File: src/rtl/reg_write_scoreboard_pkg.sv
// Shared definitions for the register-write scoreboard: forward-select
// encodings, the in-flight slot record and small slot helpers.
package reg_write_scoreboard_pkg;

   localparam int unsigned SB_REG_AW = 5;
   localparam int unsigned SB_NREG   = 32;

   // Forward-select encodings seen by the ID-stage operand muxes.
   // 2'b11 is reserved and never produced.
   localparam logic [1:0] FWD_RF    = 2'b00;
   localparam logic [1:0] FWD_EXMEM = 2'b01;
   localparam logic [1:0] FWD_MEMWB = 2'b10;

   // One in-flight register write: valid, destination, produced-by-load.
   typedef struct packed {
      logic                 v;
      logic [SB_REG_AW-1:0] rnum;
      logic                 ld;
   } slot_t;

   localparam slot_t SLOT_EMPTY = slot_t'({(SB_REG_AW + 2){1'b0}});

   // True when the slot holds a live write to register r.
   function automatic logic slot_hit(input slot_t s, input logic [SB_REG_AW-1:0] r);
      return s.v && (s.rnum == r);
   endfunction

   // Number of live slots among EX, MEM, WB (0..3 fits in two bits).
   function automatic logic [1:0] count_valid(input slot_t s_ex, input slot_t s_mem,
                                              input slot_t s_wb);
      return {1'b0, s_ex.v} + {1'b0, s_mem.v} + {1'b0, s_wb.v};
   endfunction

endpackage

File: src/rtl/reg_write_scoreboard_sb_query_port.sv
// One operand query against the three in-flight slots. Produces the
// forward select and stall request for a single ID-stage source register.
module sb_query_port
   import reg_write_scoreboard_pkg::*;
(
   input  slot_t                ex_slot_i,
   input  slot_t                mem_slot_i,
   input  slot_t                wb_slot_i,
   input  logic                 q_use_id_i,
   input  logic [SB_REG_AW-1:0] q_reg_i,
   output logic [1:0]           fwd_o,
   output logic                 stall_o
);

   logic       hit_ex_s;
   logic       hit_mem_s;
   logic       hit_wb_s;
   logic [1:0] fwd_s;
   logic       stall_s;

   assign hit_ex_s  = slot_hit(ex_slot_i,  q_reg_i);
   assign hit_mem_s = slot_hit(mem_slot_i, q_reg_i);
   assign hit_wb_s  = slot_hit(wb_slot_i,  q_reg_i);

   // Youngest matching slot decides; $0 never forwards or stalls, and a
   // stalled operand always reports the regfile select.
   always_comb begin
      fwd_s   = FWD_RF;
      stall_s = 1'b0;
      if (q_reg_i == {SB_REG_AW{1'b0}}) begin
         fwd_s   = FWD_RF;
         stall_s = 1'b0;
      end else if (q_use_id_i) begin
         // Operand is needed in ID: EX result is not ready yet, and a load
         // in MEM has not returned its data.
         if (hit_ex_s) begin
            stall_s = 1'b1;
         end else if (hit_mem_s) begin
            if (mem_slot_i.ld) begin
               stall_s = 1'b1;
            end else begin
               fwd_s = FWD_EXMEM;
            end
         end else if (hit_wb_s) begin
            fwd_s = FWD_MEMWB;
         end else begin
            fwd_s = FWD_RF;
         end
      end else begin
         // Operand is consumed in EX: only the load-use case stalls here;
         // EX-stage forwarding is decided by the EX forwarding unit.
         if (hit_ex_s && ex_slot_i.ld) begin
            stall_s = 1'b1;
         end else begin
            stall_s = 1'b0;
         end
         fwd_s = FWD_RF;
      end
   end

   assign fwd_o   = fwd_s;
   assign stall_o = stall_s;

endmodule

File: src/rtl/reg_write_scoreboard.sv
// Producer side of the ID-stage hazard/forwarding interface. Tracks every
// register write from the moment it leaves ID until it retires at WB and
// answers rs/rt queries with forward selects and a stall request.
module reg_write_scoreboard
   import reg_write_scoreboard_pkg::*;
#(
   parameter int unsigned REG_AW = SB_REG_AW,
   parameter int unsigned NREG   = SB_NREG
) (
   input  logic              clk,
   input  logic              rst,
   input  logic              mem_stall,
   input  logic              id_issue,
   input  logic              id_wr_en,
   input  logic [REG_AW-1:0] id_wr_reg,
   input  logic              id_is_load,
   input  logic              q_use_id,
   input  logic [REG_AW-1:0] q_rs,
   input  logic [REG_AW-1:0] q_rt,
   output logic [1:0]        fwd_a,
   output logic [1:0]        fwd_b,
   output logic              hazard_stall,
   output logic [NREG-1:0]   busy_vec,
   output logic [1:0]        inflight_cnt
);

   slot_t           ex_q,  ex_d;
   slot_t           mem_q, mem_d;
   slot_t           wb_q,  wb_d;
   logic [NREG-1:0] busy_q, busy_d;
   logic [1:0]      cnt_q, cnt_d;

   logic            stall_a_s;
   logic            stall_b_s;
   logic            issue_ok_s;
   slot_t           new_ex_s;

   // Operand A (rs) query.
   sb_query_port u_query_rs (
      .ex_slot_i  (ex_q),
      .mem_slot_i (mem_q),
      .wb_slot_i  (wb_q),
      .q_use_id_i (q_use_id),
      .q_reg_i    (q_rs),
      .fwd_o      (fwd_a),
      .stall_o    (stall_a_s)
   );

   // Operand B (rt) query.
   sb_query_port u_query_rt (
      .ex_slot_i  (ex_q),
      .mem_slot_i (mem_q),
      .wb_slot_i  (wb_q),
      .q_use_id_i (q_use_id),
      .q_reg_i    (q_rt),
      .fwd_o      (fwd_b),
      .stall_o    (stall_b_s)
   );

   assign hazard_stall = stall_a_s | stall_b_s;

   // A write enters EX only when the instruction really advances and names
   // a register other than $0; a stalled ID becomes a bubble instead.
   assign issue_ok_s = id_issue & id_wr_en & (id_wr_reg != {REG_AW{1'b0}}) & ~hazard_stall;

   assign new_ex_s.v    = 1'b1;
   assign new_ex_s.rnum = id_wr_reg;
   assign new_ex_s.ld   = id_is_load;

   // Next-state slot shift: freeze everything on a memory stall, otherwise
   // advance one stage and load EX with the new write or a bubble.
   always_comb begin
      ex_d  = ex_q;
      mem_d = mem_q;
      wb_d  = wb_q;
      if (mem_stall) begin
         ex_d  = ex_q;
         mem_d = mem_q;
         wb_d  = wb_q;
      end else begin
         wb_d  = mem_q;
         mem_d = ex_q;
         if (issue_ok_s) begin
            ex_d = new_ex_s;
         end else begin
            ex_d = SLOT_EMPTY;
         end
      end
   end

   // Busy map and live-slot count follow the next-state slots so they
   // change on the same edge as the slots; a register named twice stays
   // busy until its last slot retires.
   always_comb begin
      busy_d = {NREG{1'b0}};
      if (ex_d.v) begin
         busy_d[ex_d.rnum] = 1'b1;
      end else begin
         busy_d = busy_d;
      end
      if (mem_d.v) begin
         busy_d[mem_d.rnum] = 1'b1;
      end else begin
         busy_d = busy_d;
      end
      if (wb_d.v) begin
         busy_d[wb_d.rnum] = 1'b1;
      end else begin
         busy_d = busy_d;
      end
      cnt_d = count_valid(ex_d, mem_d, wb_d);
   end

   // State registers with synchronous reset.
   always_ff @(posedge clk) begin
      if (rst) begin
         ex_q   <= SLOT_EMPTY;
         mem_q  <= SLOT_EMPTY;
         wb_q   <= SLOT_EMPTY;
         busy_q <= {NREG{1'b0}};
         cnt_q  <= 2'd0;
      end else begin
         ex_q   <= ex_d;
         mem_q  <= mem_d;
         wb_q   <= wb_d;
         busy_q <= busy_d;
         cnt_q  <= cnt_d;
      end
   end

   assign busy_vec     = busy_q;
   assign inflight_cnt = cnt_q;

endmodule
File: config.mk
export PLATFORM = ihp-sg13g2
export DESIGN_NAME = reg_write_scoreboard
export DESIGN_NICKNAME = d
export VERILOG_FILES = /design/src/rtl/reg_write_scoreboard_pkg.sv /design/src/rtl/reg_write_scoreboard_sb_query_port.sv /design/src/rtl/reg_write_scoreboard.sv
export SDC_FILE = /design/constraint.sdc
export NUM_CORES = 1
export LEC_CHECK = 0
export BUFFER_PORTS_ARGS = -buffer_cell sg13g2_buf_2
export CAP_MARGIN = 5
export CELL_PAD_IN_SITES_DETAIL_PLACEMENT = 1
export CELL_PAD_IN_SITES_GLOBAL_PLACEMENT = 1
export CORE_MARGIN = 20
export CORE_UTILIZATION = 40
export DETAILED_ROUTE_END_ITERATION = 7
export PLACE_DENSITY = 0.77
export SLEW_MARGIN = 15
export SYNTH_ARGS = -nofsm -noshare
export SYNTH_HDL_FRONTEND = slang
export SYNTH_SLANG_ARGS = --single-unit
File: constraint.sdc
create_clock -name clk -period 2 [get_ports clk]
set_input_delay 0 -clock clk [delete_from_list [all_inputs] [get_ports clk]]
set_output_delay 0 -clock clk [all_outputs]
set_load 0.02 [all_outputs]
File: ihp-sg13g2_excerpts/config.mk
# Excerpt of ihp-sg13g2/config.mk
# The design's config.mk overrides what is set with ?=.
export DONT_USE_CELLS += \
sg13g2_lgcp_1 \
sg13g2_sighold \
sg13g2_slgcp_1 \
sg13g2_dfrbp_2
export IO_PLACER_V ?= Metal2
export IO_PLACER_H ?= Metal3
export CORE_MARGIN ?= 17.5
export PLACE_DENSITY ?= 0.65
export MIN_ROUTING_LAYER    ?= Metal2
export MAX_ROUTING_LAYER    ?= Metal5
File: ihp-sg13g2_excerpts/tech.lef
# Excerpt of ihp-sg13g2/lef/sg13g2_tech.lef
LAYER Metal2
  TYPE ROUTING ;
  DIRECTION VERTICAL ;
  PITCH 0.48 ;
  WIDTH 0.20 ;
END Metal2
LAYER Metal3
  TYPE ROUTING ;
  DIRECTION HORIZONTAL ;
  PITCH 0.42 ;
  WIDTH 0.20 ;
END Metal3
LAYER Metal4
  TYPE ROUTING ;
  DIRECTION VERTICAL ;
  PITCH 0.48 ;
  WIDTH 0.20 ;
END Metal4
LAYER Metal5
  TYPE ROUTING ;
  DIRECTION HORIZONTAL ;
  PITCH 0.42 ;
  WIDTH 0.20 ;
END Metal5
# Excerpt of ihp-sg13g2/lef/sg13g2_stdcell.lef
SITE CoreSite
  CLASS CORE ;
  SIZE 0.48 BY 3.78 ;
END CoreSite
File: ihp-sg13g2_excerpts/setRC.tcl
# Excerpt of ihp-sg13g2/setRC.tcl
# Resistance in kohm and capacitance in pF, per um of wire. Final timing uses extracted values instead.
set_layer_rc -layer Metal2 -resistance 2.53519E-03 -capacitance 1.69121E-04
set_layer_rc -layer Metal3 -resistance 1.54329E-03 -capacitance 1.82832E-04
set_layer_rc -layer Metal4 -resistance 6.31424E-04 -capacitance 1.66454E-04
set_layer_rc -layer Metal5 -resistance 6.84051E-04 -capacitance 8.57431E-05
set_wire_rc -signal -resistance 2.07259E-03 -capacitance 1.73072E-04
set_wire_rc -clock -resistance 2.48603E-03 -capacitance 1.44812E-04
File: ihp-sg13g2_excerpts/cells.lib
/* An excerpt, not the whole library; the values are those that the flow read. Cells: for some kinds
   of gate, the type with the most total area after synthesis (run 1). It also covers part of the
   worst setup path after layout (run 1). Delay tables are given for some arcs of that path. Of an
   arc's conditions, only those that set its delay on the path are kept. Further tables are
   examples, with their first few index points only. Other cells, attributes and tables are omitted.
   */
/* ihp-sg13g2/lib/sg13g2_stdcell_typ_1p20V_25C.lib */
library (sg13g2_stdcell_typ_1p20V_25C) {
  delay_model : table_lookup;
  capacitive_load_unit (1,pf);
  leakage_power_unit : "1pW";
  time_unit : "1ns";
  voltage_unit : "1V";
  nom_temperature : 25;
  nom_voltage : 1.2;
  operating_conditions (sg13g2_stdcell_typ_1p20V_25C) {
    process : 1;
    temperature : 25;
    voltage : 1.2;
  }
  power_lut_template (POWER_7x7ds1) {
    variable_1 : input_transition_time;
    variable_2 : total_output_net_capacitance;
  }
  lu_table_template (TIMING_DELAY_7x7ds1) {
    variable_1 : input_net_transition;
    variable_2 : total_output_net_capacitance;
  }
  power_lut_template (passive_POWER_7x1ds1) {
    variable_1 : input_transition_time;
  }
  cell (sg13g2_a21o_2) {
    area : 14.5152;
    pin (X) {
      direction : "output";
      function : "((A1*A2)+B1)";
      timing () {
        related_pin : "A2";
        timing_sense : positive_unate;
        timing_type : combinational;
        when : "!B1";
        cell_rise (TIMING_DELAY_7x7ds1) {
          index_1 ("0.0186, 0.0966, 0.174, 0.3294, 0.6408, 1.263, 2.5074");
          index_2 ("0.001, 0.0468, 0.078, 0.1296, 0.216, 0.36, 0.6");
          values ( \
            "0.0900747, 0.167416, 0.211549, 0.283616, 0.403707, 0.603208, 0.934935", \
            "0.124156, 0.202096, 0.246234, 0.318293, 0.438209, 0.637695, 0.969691", \
            "0.149722, 0.229063, 0.273381, 0.345436, 0.465369, 0.66495, 0.996824", \
            "0.188454, 0.271042, 0.315094, 0.387195, 0.507055, 0.706463, 1.0386", \
            "0.245533, 0.334261, 0.378575, 0.450272, 0.570085, 0.769418, 1.10161", \
            "0.321702, 0.424072, 0.469333, 0.54099, 0.65999, 0.859163, 1.19016", \
            "0.418851, 0.542019, 0.590278, 0.66265, 0.783008, 0.982274, 1.31298" \
          );
        }
      }
    }
    pin (A1) {
      direction : "input";
      capacitance : 0.00289873;
      rise_capacitance : 0.00286464;
      fall_capacitance : 0.00293283;
    }
    pin (A2) {
      direction : "input";
      capacitance : 0.00289238;
      rise_capacitance : 0.00291945;
      fall_capacitance : 0.00286531;
    }
    pin (B1) {
      direction : "input";
      capacitance : 0.00274853;
      rise_capacitance : 0.00279527;
      fall_capacitance : 0.00270179;
    }
  }
  cell (sg13g2_a22oi_1) {
    area : 10.8486;
    cell_leakage_power : 138.865;
    pin (Y) {
      direction : "output";
      function : "!((A1*A2)+(B1*B2))";
      internal_power () {
        related_pin : "B2";
        rise_power (POWER_7x7ds1) {
          index_1 ("0.0186, 0.0966");
          index_2 ("0.001, 0.0234, 0.039");
          values ( \
            "0.00281697, 0.00308297, 0.00307013", \
            "0.0025287, 0.00283682, 0.00290259" \
          );
        }
      }
    }
    pin (A1) {
      direction : "input";
      capacitance : 0.00310361;
      rise_capacitance : 0.00308057;
      fall_capacitance : 0.00312665;
    }
    pin (A2) {
      direction : "input";
      capacitance : 0.00309569;
      rise_capacitance : 0.00314706;
      fall_capacitance : 0.00304433;
    }
    pin (B1) {
      direction : "input";
      capacitance : 0.00303787;
      rise_capacitance : 0.00317505;
      fall_capacitance : 0.0029007;
    }
    pin (B2) {
      direction : "input";
      capacitance : 0.00301539;
      rise_capacitance : 0.00307879;
      fall_capacitance : 0.002952;
    }
  }
  cell (sg13g2_buf_2) {
    area : 9.072;
    pin (X) {
      direction : "output";
      function : "A";
      timing () {
        related_pin : "A";
        timing_sense : positive_unate;
        timing_type : combinational;
        cell_rise (TIMING_DELAY_7x7ds1) {
          index_1 ("0.0186, 0.0966, 0.174, 0.3294, 0.6408, 1.263, 2.5074");
          index_2 ("0.001, 0.0468, 0.078, 0.1296, 0.216, 0.36, 0.6");
          values ( \
            "0.0560683, 0.126202, 0.169967, 0.241918, 0.362315, 0.562233, 0.895548", \
            "0.0935084, 0.164723, 0.20844, 0.280341, 0.400506, 0.601202, 0.934418", \
            "0.117733, 0.190429, 0.234213, 0.306203, 0.42641, 0.626761, 0.960431", \
            "0.152792, 0.229717, 0.272788, 0.344359, 0.46425, 0.664215, 0.997503", \
            "0.200937, 0.287749, 0.330368, 0.401223, 0.520785, 0.719891, 1.05289", \
            "0.26609, 0.368462, 0.411913, 0.48229, 0.601108, 0.800279, 1.13212", \
            "0.354724, 0.48041, 0.528316, 0.600564, 0.719995, 0.917843, 1.24889" \
          );
        }
      }
    }
    pin (A) {
      direction : "input";
      capacitance : 0.00261926;
      rise_capacitance : 0.002663;
      fall_capacitance : 0.00257552;
    }
  }
  cell (sg13g2_dfrbpq_1) {
    area : 48.9888;
    cell_leakage_power : 510.516;
    pin (Q) {
      direction : "output";
      function : "IQ";
    }
    pin (CLK) {
      direction : "input";
      capacitance : 0.00276968;
      rise_capacitance : 0.00296935;
      fall_capacitance : 0.00253673;
      internal_power () {
        rise_power (passive_POWER_7x1ds1) {
          index_1 ("0.0186, 0.0966, 0.174");
          values ( \
            "0.0110468, 0.0106605, 0.0106869" \
          );
        }
      }
    }
    pin (D) {
      direction : "input";
      capacitance : 0.00141962;
      rise_capacitance : 0.00140953;
      fall_capacitance : 0.00142972;
    }
    pin (RESET_B) {
      direction : "input";
      capacitance : 0.00508666;
      rise_capacitance : 0.00509659;
      fall_capacitance : 0.00507838;
    }
    ff (IQ,IQN) {
      clear : "RESET_B'";
      clocked_on : "CLK";
      next_state : "D";
    }
  }
  cell (sg13g2_nand4_1) {
    area : 10.8864;
    pin (Y) {
      direction : "output";
      function : "!(A*B*C*D)";
      timing () {
        related_pin : "B";
        timing_sense : negative_unate;
        timing_type : combinational;
        cell_fall (TIMING_DELAY_7x7ds1) {
          index_1 ("0.0186, 0.0966, 0.174, 0.3294, 0.6408, 1.263, 2.5074");
          index_2 ("0.001, 0.0234, 0.039, 0.0648, 0.108, 0.18, 0.3");
          values ( \
            "0.0712232, 0.249198, 0.371532, 0.573904, 0.912287, 1.4768, 2.41725", \
            "0.0971045, 0.281225, 0.404159, 0.607289, 0.945852, 1.51009, 2.45048", \
            "0.115536, 0.311595, 0.435433, 0.638403, 0.97753, 1.54208, 2.48256", \
            "0.142168, 0.366828, 0.495835, 0.701153, 1.0408, 1.60588, 2.54714", \
            "0.179651, 0.458491, 0.602686, 0.821321, 1.16821, 1.73442, 2.67545", \
            "0.235331, 0.597597, 0.774187, 1.02576, 1.4034, 1.98936, 2.93715", \
            "0.322433, 0.80121, 1.02814, 1.34115, 1.78887, 2.44142, 3.4374" \
          );
        }
      }
    }
    pin (A) {
      direction : "input";
      capacitance : 0.00287103;
      rise_capacitance : 0.00290247;
      fall_capacitance : 0.00283958;
    }
    pin (B) {
      direction : "input";
      capacitance : 0.00301034;
      rise_capacitance : 0.00310698;
      fall_capacitance : 0.00291369;
    }
    pin (C) {
      direction : "input";
      capacitance : 0.00302907;
      rise_capacitance : 0.00313842;
      fall_capacitance : 0.00291972;
    }
    pin (D) {
      direction : "input";
      capacitance : 0.00299934;
      rise_capacitance : 0.00312127;
      fall_capacitance : 0.00287742;
    }
  }
  cell (sg13g2_o21ai_1) {
    area : 9.072;
    cell_leakage_power : 126.64;
    pin (Y) {
      direction : "output";
      function : "!((A1+A2)*B1)";
    }
    pin (A1) {
      direction : "input";
      capacitance : 0.00337155;
      rise_capacitance : 0.00346418;
      fall_capacitance : 0.00327892;
    }
    pin (A2) {
      direction : "input";
      capacitance : 0.0033406;
      rise_capacitance : 0.00352754;
      fall_capacitance : 0.00315366;
    }
    pin (B1) {
      direction : "input";
      capacitance : 0.00320963;
      rise_capacitance : 0.00329962;
      fall_capacitance : 0.00311964;
    }
  }
}
After elaboration in Yosys (flattened, before gate mapping)
Index checks and enable logic that the tools add are counted.
- add/subtract/negate cells: 2
- magnitude comparators: 6
- equal/unequal tests: 6
- multiplexer cells: 35
- bitwise gates (word level): 7
- reduce and logical (&&, ||, !) cells: 14
- operator list (operator ; count):
    32-bit 2-to-1 mux ; 3
    32-bit OR ; 2
    5-bit == test ; 6
    7-bit 2-to-1 mux ; 4
    2-bit 2-to-1 mux ; 10
    5-bit by 6-bit less-than comparator with 1-bit output, second input constant ; 3
    1-bit demux with 5-bit select ; 3
    5-bit by 1-bit >= comparator with 1-bit output, second input constant ; 3
    1-bit 2-to-1 mux ; 15
    1-bit logical AND ; 11
    5-bit zero test ; 2
    5-bit nonzero test ; 1
    1-bit bitwise AND ; 3
    1-bit by 1-bit adder with 2-bit output ; 1
    2-bit by 1-bit adder with 2-bit output ; 1
    1-bit NOT ; 1
    1-bit OR ; 1
- register bits: 55
- input bits: 22
- output and inout bits: 39
- logic and storage cells: 81

Logic depth before layout (Yosys ltp)
Gate-level depths: netlist (run 1).
- depth in word-level cells: 20
- gate-level depth with buffers: 11

Modules after synthesis
Synthesis (run 1) repeated with hierarchy kept, for this count alone.
- cell total of the unflattened synthesis: 492
- area total of the unflattened synthesis: 7072.9 µm²
- modules (own cells, without submodules) (module ; instances ; cells an instance ; area an instance (µm²) ; seq. area each (µm²)):
    reg_write_scoreboard ; 1 ; 424 ; 6180.2 ; 2694.4
    sb_query_port ; 2 ; 34 ; 446.3 ; 0.0

Worst setup path before layout (run 1)
OpenSTA, ideal clock, no wires.
- path type: flip-flop to flip-flop
- start: register mem_q[3] in the netlist's numbering
- end: register busy_q[4], in the netlist busy_vec[4]
- setup time: 0.128 ns
- arrival time: 1.273 ns
- data required time: 1.872 ns
- setup slack: 0.599 ns
- cell stages (with the launch flop): 11
- clock period less this slack: 1.401 ns
- path through: dfrbpq_1 > buf_8 > xor2_1 > nor4_1 > a22oi_1 > and3_1 > buf_8 > a21o_2 > or3_1 > buf_1 > o21ai_1
- cells in the longest elaborated chain, start to end: 20
- ends and longest elaborated chain (item ; line ; RTL):
    from (decl) ; reg_write_scoreboard.sv:28 ; slot_t mem_q, mem_d;
    from (signal assigned) ; reg_write_scoreboard.sv:124 ; mem_q <= mem_d;
    5-bit == test ; reg_write_scoreboard_pkg.sv:25 ; return s.v && (s.rnum == r);
    1-bit logical AND ; reg_write_scoreboard_pkg.sv:25 ;
    1-bit 2-to-1 mux ; reg_write_scoreboard_sb_query_port.sv:38 ; end else if (hit_mem_s) begin
    1-bit 2-to-1 mux ; reg_write_scoreboard_sb_query_port.sv:36 ; if (hit_ex_s) begin
    1-bit 2-to-1 mux ; reg_write_scoreboard_sb_query_port.sv:33 ; end else if (q_use_id_i) begin
    1-bit 2-to-1 mux ; reg_write_scoreboard_sb_query_port.sv:30 ; if (q_reg_i == {SB_REG_AW{1'b0}}) begin
    1-bit OR ; reg_write_scoreboard.sv:60 ; assign hazard_stall = stall_a_s | stall_b_s;
    1-bit NOT ; reg_write_scoreboard.sv:64 ; assign issue_ok_s = id_issue & id_wr_en & (id_wr_reg != {REG_AW{1'b0}}) & ~hazard_stall;
    [4 not listed] ; - ;
    1-bit logical AND (not written as such) ; reg_write_scoreboard.sv:97 ; busy_d[ex_d.rnum] = 1'b1;
    1-bit 2-to-1 mux (not written as such) ; reg_write_scoreboard.sv:97 ;
    1-bit demux with 5-bit select ; reg_write_scoreboard.sv:97 ;
    32-bit 2-to-1 mux ; reg_write_scoreboard.sv:96 ; if (ex_d.v) begin
    32-bit OR (no line) ; - ;
    32-bit 2-to-1 mux ; reg_write_scoreboard.sv:101 ; if (mem_d.v) begin
    32-bit OR (no line) ; - ;
    32-bit 2-to-1 mux (*) ; reg_write_scoreboard.sv:106 ; if (wb_d.v) begin
    to (signal assigned) ; reg_write_scoreboard.sv:120 ; busy_q <= {NREG{1'b0}};
    to (signal assigned) ; reg_write_scoreboard.sv:126 ; busy_q <= busy_d;
    to (decl) ; reg_write_scoreboard.sv:30 ; logic [NREG-1:0] busy_q, busy_d;
Mark *: on every way between the ends. The rest lies on a longest branch, timed or not.
A chain may end at the register's enable or synchronous reset.

Worst setup path in the final report (run 1)
- start: register mem_q[2] in the netlist's numbering
- end: register busy_q[11], in the netlist busy_vec[11]
Same word-level chain as after synthesis.

The excerpt's cells in the synthesized netlist (run 1)
- instances and area (cell type ; count ; total area (µm²)):
    dfrbpq_1 ; 54 ; 2645.4
    a22oi_1 ; 44 ; 477.3
    o21ai_1 ; 44 ; 399.2
    buf_2 ; 6 ; 54.4
    nand4_1 ; 3 ; 32.7
    a21o_2 ; 2 ; 29.0
    types not in the excerpt (28) ; 287 ; 2928.4
    total ; 440 ; 6566.5

Slew, load and delay along the final worst setup path (run 1)
With extracted wires. A load is pins plus wire; the timer also models wire resistance, so a delay can differ from the table's value at that load.
- path type: flip-flop to flip-flop
- launch clock arrival: 0.2376 ns
- arc by arc (cell type ; timing arc ; edges ; wire delay to the input (ns) ; slew at the input (ns) ; load capacitance (pF) ; cell delay (ns) ; output arrival (ns)):
    dfrbpq_1 ; CLK->Q ; rise->rise ; 0.0000 ; 0.0500 ; 0.0414 ; 0.2865 ; 0.5241
    xor2_1 ; B->X ; rise->rise ; 0.0010 ; 0.1729 ; 0.0108 ; 0.1842 ; 0.7092
    nor4_1 ; B->Y ; rise->fall ; 0.0001 ; 0.1166 ; 0.0040 ; 0.0775 ; 0.7868
    a22oi_1 ; B2->Y ; fall->rise ; 0.0000 ; 0.0483 ; 0.0222 ; 0.1872 ; 0.9740
    and3_1 ; B->X ; rise->rise ; 0.0004 ; 0.2176 ; 0.0261 ; 0.2484 ; 1.2228
    buf_2 ; A->X ; rise->rise ; 0.0002 ; 0.1189 ; 0.0368 ; 0.1560 ; 1.3790
    a21o_2 ; A2->X ; rise->rise ; 0.0009 ; 0.0854 ; 0.0078 ; 0.1309 ; 1.5107
    nand4_1 ; B->Y ; rise->fall ; 0.0001 ; 0.0344 ; 0.0285 ; 0.2950 ; 1.8058
    o21ai_1 ; A2->Y ; fall->rise ; 0.0012 ; 0.3330 ; 0.0024 ; 0.1523 ; 1.9593
- arrival time: 1.9593 ns
- data required time: 2.0990 ns
- setup slack: 0.1397 ns

==> results of run 1 <==
-- worst max path at each step --
stage / endpoint / slack [ns] / cells after the start
final: busy_vec[11] / 0.14 / 8
after global routing: busy_vec[20] / 0.003 / 9
after CTS: busy_vec[9] / 0.11 / 8
after detailed placement: busy_vec[9] / 0.14 / 8
after global placement: busy_vec[8] / 0.21 / 8
after floorplan: busy_vec[4] / 0.60 / 10
-- through the flow --
stage	setup WS (ns)	hold WS, ns	std cells	instance area [um2]
5_1_grt	0.00269	0.0297	549	7370
6_report	0.140	0.0351	549	7370
3_3_place_gp	0.206	0.192	534	7160
3_5_place_dp	0.138	0.211	534	7160
2_1_floorplan	0.599	0.118	493	6950
4_1_cts	0.115	0.0220	549	7360
-- placed cells by master (no fill, tap or decap), types with 3 or more instances in the layout --
cell	n
sg13g2_dfrbpq_1	54
sg13g2_and3_1	4
sg13g2_nor2_1	23
sg13g2_nor4_1	9
sg13g2_nor3_1	6
sg13g2_dlygate4sd3_1	4
sg13g2_or4_1	3
sg13g2_buf_4	9
sg13g2_and2_1	21
sg13g2_tiehi	54
sg13g2_nor2b_1	19
sg13g2_or3_1	3
sg13g2_a22oi_1	44
sg13g2_o21ai_1	44
sg13g2_nand2_1	25
sg13g2_nand3_1	9
sg13g2_a21oi_1	20
sg13g2_a21o_1	3
sg13g2_nand4_1	3
sg13g2_nand2b_1	9
sg13g2_buf_1	22
sg13g2_a221oi_1	8
sg13g2_buf_2	61
sg13g2_xor2_1	26
sg13g2_inv_1	14
sg13g2_or2_1	39
sg13g2_mux2_1	3
-- worst min-delay path, cell delays in order --
cell and delay, ns:
sg13g2_buf_2 0.08, sg13g2_a21oi_2 0.12, sg13g2_nor2_1 0.05
-- synthesized netlist by cell type (2+ instances only) --
library cell	instances	area, um2
sg13g2_nor2b_1	19	172
sg13g2_a21o_2	2	29.0
sg13g2_a22oi_1	44	477
sg13g2_nor4_1	9	98.0
sg13g2_xor2_1	26	377
sg13g2_nor2_1	23	167
sg13g2_nand2_1	25	181
sg13g2_a21o_1	3	38.1
sg13g2_nor3_1	6	54.4
sg13g2_and3_1	4	50.8
sg13g2_mux2_1	3	54.4
sg13g2_nand4_1	3	32.7
sg13g2_buf_1	19	138
sg13g2_or2_1	39	354
sg13g2_a221oi_1	8	116
sg13g2_or4_1	3	43.5
sg13g2_buf_4	12	174
sg13g2_nand3b_1	2	25.4
sg13g2_o21ai_1	44	399
sg13g2_a21oi_1	20	181
sg13g2_dfrbpq_1	54	2650
sg13g2_or3_1	3	38.1
sg13g2_buf_2	6	54.4
sg13g2_nor4_2	2	43.5
sg13g2_and2_1	21	191
sg13g2_xnor2_1	2	29.0
sg13g2_inv_1	12	65.3
sg13g2_nand2b_1	9	81.6
sg13g2_buf_8	4	94.3
sg13g2_nand3_1	9	81.6
-- per-layer routing --
| layer | up-vias | GRT usage [%] | wire length, um | part of all wire, % |
|---|---|---|---|---|
| Metal5 | - | 0 | 0 | 0 |
| Metal4 | 0 | 0.258 | 610 | 4.0 |
| Metal3 | 98 | 11.3 | 6700 | 44 |
| Metal2 | 1607 | 18.4 | 7960 | 52 |
| Metal1 | 1731 | - | - | - |
-- cells by family after synthesis --
group / Yosys count / share of synthesized area (%)
XOR/XNOR: 28 / 6.19
other: 1 / 0.111
AND/OR/NAND/NOR: 178 / 24.8
multiplexers: 3 / 0.829
flip-flops: 54 / 40.3
buffers and inverters: 54 / 8.70
AO/OA/AOI/OAI: 122 / 19.1
-- timing repair --
item | 4_1_cts | 5_1_grt
gates resized for setup | 0 | 1
endpoints found under the hold margin | 4 | 0
setup endpoints to repair | 0 | 9
hold buffers | 4 | 0
-- sequential cells by signal, indices dropped and copies added, names as in the netlist --
signal / count
wb_q: 6
mem_q: 7
ex_q: 7
inflight_cnt: 2
busy_vec: 32
-- report_power, final --
part           internal (mW)  total (mW)  switching, mW
sequential              1.46        1.47        0.00580
combinational         0.0605       0.163          0.102
clock                  0.169       0.411          0.241
-- cell type report --
cell class | count | area (um2) | share of cell area [%]
Clock buffer | 9 | 131 | 1.77
Multi-Input combinational cell | 331 | 3340 | 45.4
Tie cell | 54 | 392 | 5.32
Inverter | 12 | 65.3 | 0.887
Timing Repair Buffer | 87 | 778 | 10.6
Sequential cell | 54 | 2650 | 35.9
Clock inverter | 2 | 10.9 | 0.148
==> results by stage, run 1 <==
Run status:
- The flow ran to the end, and the final reports show no timing, DRC or antenna violations.

Cells and area:
- The count of nets after finishing is 571.
- The antenna diode count is 0.
- From synthesis to final layout, the design area changed by 12.2%.
- The proportion of layout cells with a drive suffix above 1 is 13.8%.
- At the end of the flow the core is filled with cells to 46.3%.
- The number of inserted filler cells in the final layout is approximately 1200.

Worst setup path:
- The capture point of the worst reg-to-reg path is busy_vec[11].
- The beginning of the worst register-to-register path is mem_q[2].
- The launching element of the worst setup path is mem_q[2].
- The worst setup path is launched from a flop.
- The critical setup path kind is flop to flop.
- For the worst flop-to-flop path, the logic depth is 8.
- The worst setup path is captured at a flop.
- The slowest cell on the critical path is sg13g2_dfrbpq_1.
- The delay contributed by the slowest stage of the critical path is 0.29 ns.
- The endpoint arrival time on the critical path is around 2.0 ns.
- On the critical path the largest part of the delay comes from simple AND/OR/NAND/NOR gates.
- Across all register-to-register paths, the minimum setup slack is 0.14 ns.
- STA puts the critical path data required time at between 2 and 2.5 ns.
- Traced cell by cell, the critical path runs through xor2_1 > nor4_1 > a22oi_1 > and3_1 > buf_2 > a21o_2 > nand4_1 > o21ai_1.
- The peak fanout along the critical path is 8.
- The number of buffers and inverters on the critical path is 1.

Synth:
- The number of warning messages in the yosys log is 1.
- The cell area after synthesis is 6570 um2.
- For this run, the leading register cell type out of synthesis is sg13g2_dfrbpq_1.
- The post-synthesis average cell area is around 15 um2.
- Synthesis produced 440 cells.
- Synthesis inferred 54 register bits.
- The count of unique library cells instantiated by Yosys is 34.
- The register area share after synthesis is 40.3%.

Timing:
- Setup repair after global routing left no endpoint under its margin.
- The setup violation total in the final timing report is 0.
- The worst path in the final design needs a cycle of 1.86 ns, including I/O delays and setup.
- Dividing the final minimum period by the clock period gives 93.0%.
- The number of slew-limit violations in the final report was 0.
- Derived from the worst setup path, the maximum achievable clock frequency is approximately 0.54 GHz.
- For the pin with the worst max-slew slack, the measured transition is 0.425 ns.
- The headroom to the max-slew limit is slightly above 80%.
- The hold violation total from the final report is 0.
- The total negative slack is 0 ns.
- The max-fanout violation count was 0.
- The final clock skew is 0.0115 ns.

Drt:
- The sum of routed wire length over all layers is 15.3 mm.
- The DRC violation total after the first TritonRoute iteration is 181.
- The total via count in the routed design is 3436.
- The first detailed-routing pass ran for 4 iterations.
- For this run, design rule violations remaining after detail routing come to 0.
- In the routed layout, each cell is associated on average with a via count of 6.26.
- The average wire length per cell after detail routing is 27.8 um.
- The number of routed nets with antenna violations is 0.

Floorplanning:
- The die is 168 um tall.
- The width of the die is 168 um.
- The floorplan step defined a die boundary enclosing 28300 um2.
- In this run the count of I/O pins placed on the die edge is 61.
- Tap insertion was completed with 0 tapcells.
- For this configuration, the core starts out at a cell density of 41.2%.
- The area of the core is 15900 um2.
- The cell row count is 33.

GRT:
- The via count of the first global-routing pass is 3525.
- For this run the aggregate overflow at the end of global routing stands at 0.
- The first-pass GRT wire length is 23.5 mm.
- The initial antenna violation count is 0.
- Entering global routing, the biggest net connects 9 pins.
- The total routing usage reported by global routing is 7.26%.

Clock network:
- In this run, CTS created clock tree buffers numbering 9.
- The number of buffers on the longest clock path is 2.
- CTS saw 54 sinks.
- The clock latency at the later pin of the worst-skew pair is 0.25 ns.
- TritonCTS built the clock tree.
- Clock-pin slew was measured on the worst setup and hold paths at 0.06 ns.
- The maximum level of the CTS H-tree is 3.
- The number of setup buffers added after CTS is 0.
- The cell sitting at the root of the clock tree is a sg13g2_buf_4.

Place:
- At the end of routability-driven placement, the weighted congestion stood at roughly 0.53.
- During placement, the flow inserted port buffers numbering 60.
- Detailed placement ended at an HPWL of roughly 12 mm.

Power and ir drop:
- Total power for the finished layout comes to 2.04 mW.
- The worst vdd rail ir drop is 1790 uV.
- The static power due to leakage is 508 nW.
- The total power divided by cell area is 277 nW/um2.

Min path:
- For hold timing, the worst endpoint is ex_q[4].
- Counting instances, the worst hold path has a depth of 3.
- The type of the most critical hold path is primary input to flop.
- In this run the most critical hold path is launched from id_wr_reg[3].

Job:
- Max-cap violations in this run came to 0.
Note: power is estimated with default switching activity, not from simulation.
==> inputs of run 2 (changes only) <==
==> constraint.sdc (replaced) <==
create_clock -name clk -period 2 [get_ports clk]
set_input_delay 0.4 -clock clk [delete_from_list [all_inputs] [get_ports clk]]
set_output_delay 0.4 -clock clk [all_outputs]
set_load 0.02 [all_outputs]
==> results by stage, run 2 (synthesized netlist as in run 1, its figures left out) <==
Cells and area:
- The library cells used most frequently in the layout, excluding fill and tap cells, are sg13g2_buf_2 (62), sg13g2_dfrbpq_1 (54), sg13g2_tiehi (54).
- The count of nets after finishing is 581 (+1.8%).
- The post-route non-filler standard cell count is 559 (+1.8%).
- The leading cell type in the layout, fill and taps excluded is sg13g2_buf_2.
- The antenna diode count came to 0 (unchanged).
- The area growth from synthesis to layout is 13.0%.
- The post-layout instance area is 7420 um2 (+0.74%).
- The proportion of layout cells with a drive suffix above 1 came to 14.0% (+0.11 points).
- The number of flip-flops under the largest register name is 32 (unchanged).

GRT:
- The maximum number of pins on one net before global-route repair came to 9 (unchanged).
- The initial antenna violation count is 0 (unchanged).
- The remaining global-route overflow is 0 (unchanged).
- The first-pass GRT wire length is 24.4 mm (+3.7%).
- The total routing usage reported by global routing was 7.51% (+0.24 points).
- The via count of the first global-routing pass came to 3612 (+2.5%).

Timing:
- The highest clock rate is 0.577 GHz (+7.3%).
- The actual slew at the worst max-slew pin came to 0.400 ns (-0.0248 ns).
- The max-fanout violation count is 0 (unchanged).
- The final clock skew is 0.00630 ns (-0.00523 ns).
- The post-layout worst setup margin is 0.266 ns (+0.127 ns).
- The minimum clock period is 1.73 ns (-0.127 ns).
- The hold violation total from the final report is 0 (unchanged).
- The number of slew-limit violations in the final report is 0 (unchanged).
- The headroom to the max-slew limit is 84.0% (+0.99 points).
- Setup repair after global routing left no endpoint under its margin.
- The total negative slack is 0 ns (unchanged).
- The setup violation total in the final timing report is 0 (unchanged).
- The share of the clock period used by the worst path is 86.7% (-6.3 points).

Floorplanning:
- The area of the core is 15900 um2 (unchanged).
- The width of the die is 168 um (unchanged).
- The cell row count is 33 (unchanged).
- The overall die height is 168 um (unchanged).
- The count of boundary I/O pins is 61 (unchanged).
- The number of well-tap cells placed is 0 (unchanged).
- The effective utilization at floorplan is 41.2% (unchanged).
- The area of the die is 28300 um2 (unchanged).

Clock network:
- The number of setup buffers added after CTS is 0 (unchanged).
- The clock latency at the later pin of the worst-skew pair is 0.24 ns (about the same).
- The number of buffers on the longest clock path is 2 (unchanged).
- The sink count of the clock tree is 54 (unchanged).
- The number of gates given a new drive strength after cts was 0 (unchanged).
- CTS placed an instance of sg13g2_buf_4 at the clock tree root.
- TritonCTS built the clock tree.
- The number of buffers added to fix hold violations after cts is 0 (-4).
- The CTS clock-pin slew for the worst setup and hold paths is 0.05 ns (about the same).
- The maximum level of the CTS H-tree is 3 (unchanged).
- The clock buffer count from CTS came to 9 (unchanged).

Drt:
- The DRC violation total after the first TritonRoute iteration is 225 (+24%).
- The detailed-route vias per instance is 6.13 (-2.0%).
- The total via count in the routed design came to 3427 (-0.26%).
- The average wire length per cell after detail routing is 27.8 um (about the same).
- The detailed-routing iteration count for the pre-antenna-repair pass was 4 (unchanged).
- The sum of routed wire length over all layers is 15.5 mm (+1.8%).
- The remaining design rule violation count is 0 (unchanged).
- The number of routed nets with antenna violations is 0 (unchanged).

Worst setup path:
- The data required time at the worst endpoint is 1.60 ns (-0.50 ns).
- STA classifies the critical path endpoint as an output port.
- The critical setup path kind is primary input to output port.
- The peak fanout along the critical path is 4 (-4).
- The endpoint arrival time on the critical path is 1.33 ns (-0.63 ns).
- The worst setup path is launched from a primary input.

Power and ir drop:
- The share of total power in combinational logic was 7.9% (about the same).
- The total power divided by cell area is 274 nW/um2 (-1.2%).
- The worst vdd rail ir drop is 4300 uV (+140%).
- The internal power component is 1.69 mW (about the same).
- The net switching power is 341 uW (-2.5%).
- The clock network fraction of total power was 19.8% (-0.3 points).
- The sequential share of power is 72.3% (+0.4 points).
- The static power due to leakage is 505 nW (-0.58%).
- The switching power share of the total is 16.8% (-0.35 points).

Place:
- The post-placement cell count is 548 (+2.6%).
- The weighted congestion reported at the end of routability-driven placement came to 0.520 (-2.0%).
- The area of placed instances is 7280 um2 (+1.7%).
- The total half-perimeter wirelength after legalization and detailed placement is 12.7 mm (+2.8%).
- The number of buffers inserted by port buffering was 60 (unchanged).
- The pre-CTS setup slack is 0.0457 ns (-0.0922 ns).

Job:
- The count of maximum capacitance violations is 0 (unchanged).

Min path:
- The type of the most critical hold path is primary input to flop.

Run status:
- The run finished with clean final reports.
## run 2: routing by layer
layer	share of wire, %	up-vias	routed length (um)	GRT usage [%]
Metal1	-	1753	-	-
Metal2	53	1559	8190	19.8
Metal3	42	115	6470	11.0
Metal4	5.7	0	880	0.322
Metal5	0	-	0	0
## run 2: final timing paths
kind,start,end,slack (ns),cells after the start
worst min-delay path,rst,ex_q[4],0.32,2
worst min register to register,ex_q[0],mem_q[0],0.33,2
worst max register to register,ex_q[4],busy_vec[27],0.32,8
worst max-delay path,q_rt[1],hazard_stall,0.27,7
## run 2: final cells by class
| type | instances | area, um2 |
|---|---|---|
| clock buffer | 9 | 131 |
| clock inverter | 2 | 10.9 |
| fill | 1172 | 8510 |
| inverter | 12 | 65.3 |
| multi-input combinational | 331 | 3340 |
| sequential | 54 | 2650 |
| tie | 54 | 392 |
| timing repair buffer | 97 | 833 |
## run 2: power by group through the flow
stage | clock network, mW | registers (mW) | logic [mW]
3_3_place_gp | 0 | 1.49 | 0.153
2_1_floorplan | 0 | 1.49 | 0.113
3_5_place_dp | 0 | 1.49 | 0.158
4_1_cts | 0.423 | 1.47 | 0.159
5_1_grt | 0.461 | 1.47 | 0.178
6_report | 0.402 | 1.47 | 0.161
## run 2: critical path, cell delays in order
cell	delay [ns]
sg13g2_buf_2	0.09
sg13g2_nor4_2	0.20
sg13g2_a221oi_1	0.15
sg13g2_a22oi_1	0.13
sg13g2_buf_1	0.12
sg13g2_nand2_1	0.11
sg13g2_buf_2	0.13
## run 2: through the flow
step           utilization [%]  total power, mW  hold WS, ns
3_5_place_dp              45.7             1.65        0.324
4_1_cts                   46.6             2.05        0.320
6_report                  46.6             2.03        0.321
3_3_place_gp              45.7             1.65        0.320
5_1_grt                   46.6             2.11        0.310
2_1_floorplan                -             1.60        0.289
==> inputs of run 3 (changes only) <==
--- a/config.mk
+++ b/config.mk
@@ -5,7 +5,7 @@
 export SDC_FILE = /design/constraint.sdc
 export NUM_CORES = 1
 export LEC_CHECK = 0
-export BUFFER_PORTS_ARGS = -buffer_cell sg13g2_buf_2
+export BUFFER_PORTS_ARGS = -buffer_cell sg13g2_buf_1
 export CAP_MARGIN = 5
 export CELL_PAD_IN_SITES_DETAIL_PLACEMENT = 1
 export CELL_PAD_IN_SITES_GLOBAL_PLACEMENT = 1
==> results by stage, run 3 (synthesized netlist as in run 1, its figures left out) <==
Run status:
- The run finished with clean final reports.

Clock network:
- The number of buffers added to fix hold violations after cts came to 0 (unchanged).
- The CTS clock-pin slew for the worst setup and hold paths is 0.05 ns (about the same).
- TritonCTS built the clock tree.
- The sink count of the clock tree is 54 (unchanged).
- The maximum level of the CTS H-tree is 3 (unchanged).
- The clock latency at the later pin of the worst-skew pair is 0.24 ns (about the same).
- The number of gates given a new drive strength after cts came to 0 (unchanged).
- The clock buffer count from CTS is 9 (unchanged).
- The number of setup buffers added after CTS is 0 (unchanged).
- The clock root buffer is sg13g2_buf_4.
- The number of buffers on the longest clock path came to 2 (unchanged).

Floorplanning:
- The area of the die is 28300 um2 (unchanged).
- The overall die height is 168 um (unchanged).
- The cell row count is 33 (unchanged).
- The count of boundary I/O pins came to 61 (unchanged).
- The width of the die was 168 um (unchanged).
- The number of well-tap cells placed was 0 (unchanged).
- The effective utilization at floorplan is 41.2% (unchanged).
- The area of the core is 15900 um2 (unchanged).

Worst setup path:
- The number of buffers and inverters on the critical path is 3 (unchanged).
- The endpoint arrival time on the critical path came to 1.92 ns (+0.59 ns).
- The data required time at the worst endpoint was 2.10 ns (+0.50 ns).
- The critical setup path kind is primary input to flop.
- The sort of element at the start of the critical path is a primary input.
- Among all stages on the critical path, the largest delay is contributed by sg13g2_and3_1.
- Broken down by cell family, the worst path's largest delay share belongs to simple AND/OR/NAND/NOR gates.
- Traced cell by cell, the critical path runs through buf_1 > nor4_2 > a221oi_1 > a22oi_1 > and3_1 > buf_2 > buf_1 > a22oi_1 > or4_1 > o21ai_1.
- The delay contributed by the slowest stage of the critical path came to 0.23 ns (+0.03 ns).
- The peak fanout along the critical path was 8 (+4).
- The worst setup path is captured at a flop.

GRT:
- The maximum number of pins on one net before global-route repair came to 9 (unchanged).
- The remaining global-route overflow is 0 (unchanged).
- The total routing usage reported by global routing is 7.48% (-0.028 points).
- The first-pass GRT wire length was 24.1 mm (-0.97%).
- The via count of the first global-routing pass is 3520 (-2.5%).
- The initial antenna violation count is 0 (unchanged).

Timing:
- The final clock skew is 0.00796 ns (+0.00166 ns).
- The minimum clock period came to 1.81 ns (+0.0807 ns).
- The actual slew at the worst max-slew pin is 0.380 ns (-0.0200 ns).
- The hold violation total from the final report is 0 (unchanged).
- Setup repair after global routing left no endpoint under its margin.
- The highest clock rate is 0.551 GHz (-4.4%).
- The max-fanout violation count was 0 (unchanged).
- The share of the clock period used by the worst path came to 90.7% (+4.0 points).
- The total negative slack is 0 ns (unchanged).
- The setup violation total in the final timing report is 0 (unchanged).
- The number of slew-limit violations in the final report is 0 (unchanged).
- The smallest hold slack is 0.330 ns (+0.00916 ns).
- The headroom to the max-slew limit is 84.8% (+0.80 points).

Cells and area:
- The number of flip-flops under the largest register name is 32 (unchanged).
- The library cell used most frequently in the layout, excluding fill and tap cells, is sg13g2_buf_1.
- The antenna diode count was 0 (unchanged).
- In the layout the commonest cells are sg13g2_buf_1 (97), sg13g2_dfrbpq_1 (54), sg13g2_tiehi (54).
- The post-layout instance area was 7340 um2 (-1.1%).
- Relative to the synthesized area, the layout overhead comes to 11.8%.
- The count of nets after finishing is 586 (+0.86%).
- The proportion of layout cells with a drive suffix above 1 is 3.55% (-10 points).

Drt:
- The detailed-routing iteration count for the pre-antenna-repair pass is 4 (unchanged).
- The number of routed nets with antenna violations is 0 (unchanged).
- The total via count in the routed design was 3474 (+1.4%).
- The detailed-route vias per instance is 6.16 (+0.47%).
- The remaining design rule violation count is 0 (unchanged).
- The sum of routed wire length over all layers is 15.7 mm (+0.93%).
- The DRC violation total after the first TritonRoute iteration is 210 (-6.7%).
- The average wire length per cell after detail routing is 27.8 um (about the same).

Power and ir drop:
- The static power due to leakage is 500 nW (-0.99%).
- The total power divided by cell area is 278 nW/um2 (+1.3%).
- The worst vdd rail ir drop was 2820 uV (-35%).

Place:
- The area of placed instances was 7200 um2 (-1.1%).
- The weighted congestion reported at the end of routability-driven placement is 0.528 (+1.5%).
- The number of buffers inserted by port buffering is 60 (unchanged).
- The total half-perimeter wirelength after legalization and detailed placement was 12.8 mm (+0.48%).

Min path:
- The min-delay analysis places its worst path in the category flop to flop.

Job:
- The count of maximum capacitance violations was 0 (unchanged).
run 3: changes by cell type in the layout (fill, tap and decap cells not counted):
cell          change
sg13g2_buf_1     +63
sg13g2_buf_4      +1
sg13g2_buf_8      -1
sg13g2_buf_2     -58
run 3: through the flow:
step / worst slack (ns) / util, % / instances / power [mW]
6_report: 0.186 / 46.1 / 564 / 2.04
5_1_grt: 0.0834 / 46.1 / 564 / 2.11
4_1_cts: 0.213 / 46.1 / 564 / 2.05
3_5_place_dp: -0.0440 / 45.2 / 553 / 1.65
3_3_place_gp: 0.00339 / 45.2 / 553 / 1.64
2_1_floorplan: 0.373 / - / 493 / 1.60
run 3: path summary, 6_finish.rpt:
kind | startpoint | to | slack [ns] | cells after the start
setup / recovery | q_rt[4] | busy_vec[27] | 0.19 | 10
hold / removal | ex_q[0] | mem_q[0] | 0.33 | 2
setup reg to reg | ex_q[2] | busy_vec[21] | 0.22 | 8
hold reg to reg | ex_q[0] | mem_q[0] | 0.33 | 2
run 3: worst register-to-register path, delay by kind of cell, from the launching register on:
| family | cells | stage delay (ns) |
|---|---|---|
| and+or+nand+nor | 3 | 0.59 |
| AOI/OAI and AO/OA | 3 | 0.46 |
| DFF | 1 | 0.30 |
| xor gates and xnor gates | 1 | 0.15 |
| buffers and inverters | 1 | 0.15 |
run 3: final cells by class:
cell class	instances	area, um2
fillers	1180	8580
flip-flops and latches	54	2650
multi-input cells	331	3340
tie cells	54	392
clock buffers	9	131
clock inverters	2	10.9
repair buffers	102	755
inverters	12	65.3
run 3: power breakdown:
part	switching, mW	total [mW]	internal, mW
sequential	0.00695	1.47	1.46
combinational	0.105	0.160	0.0553
clock	0.237	0.407	0.169
total	0.349	2.04	1.69
run 3: per-layer routing:
metal / vias up / global-route usage, % / wire length, um
Metal4: 0 / 0.193 / 780
Metal5: - / 0 / 0
Metal2: 1605 / 19.6 / 8270
Metal1: 1762 / - / -
Metal3: 107 / 11.1 / 6640
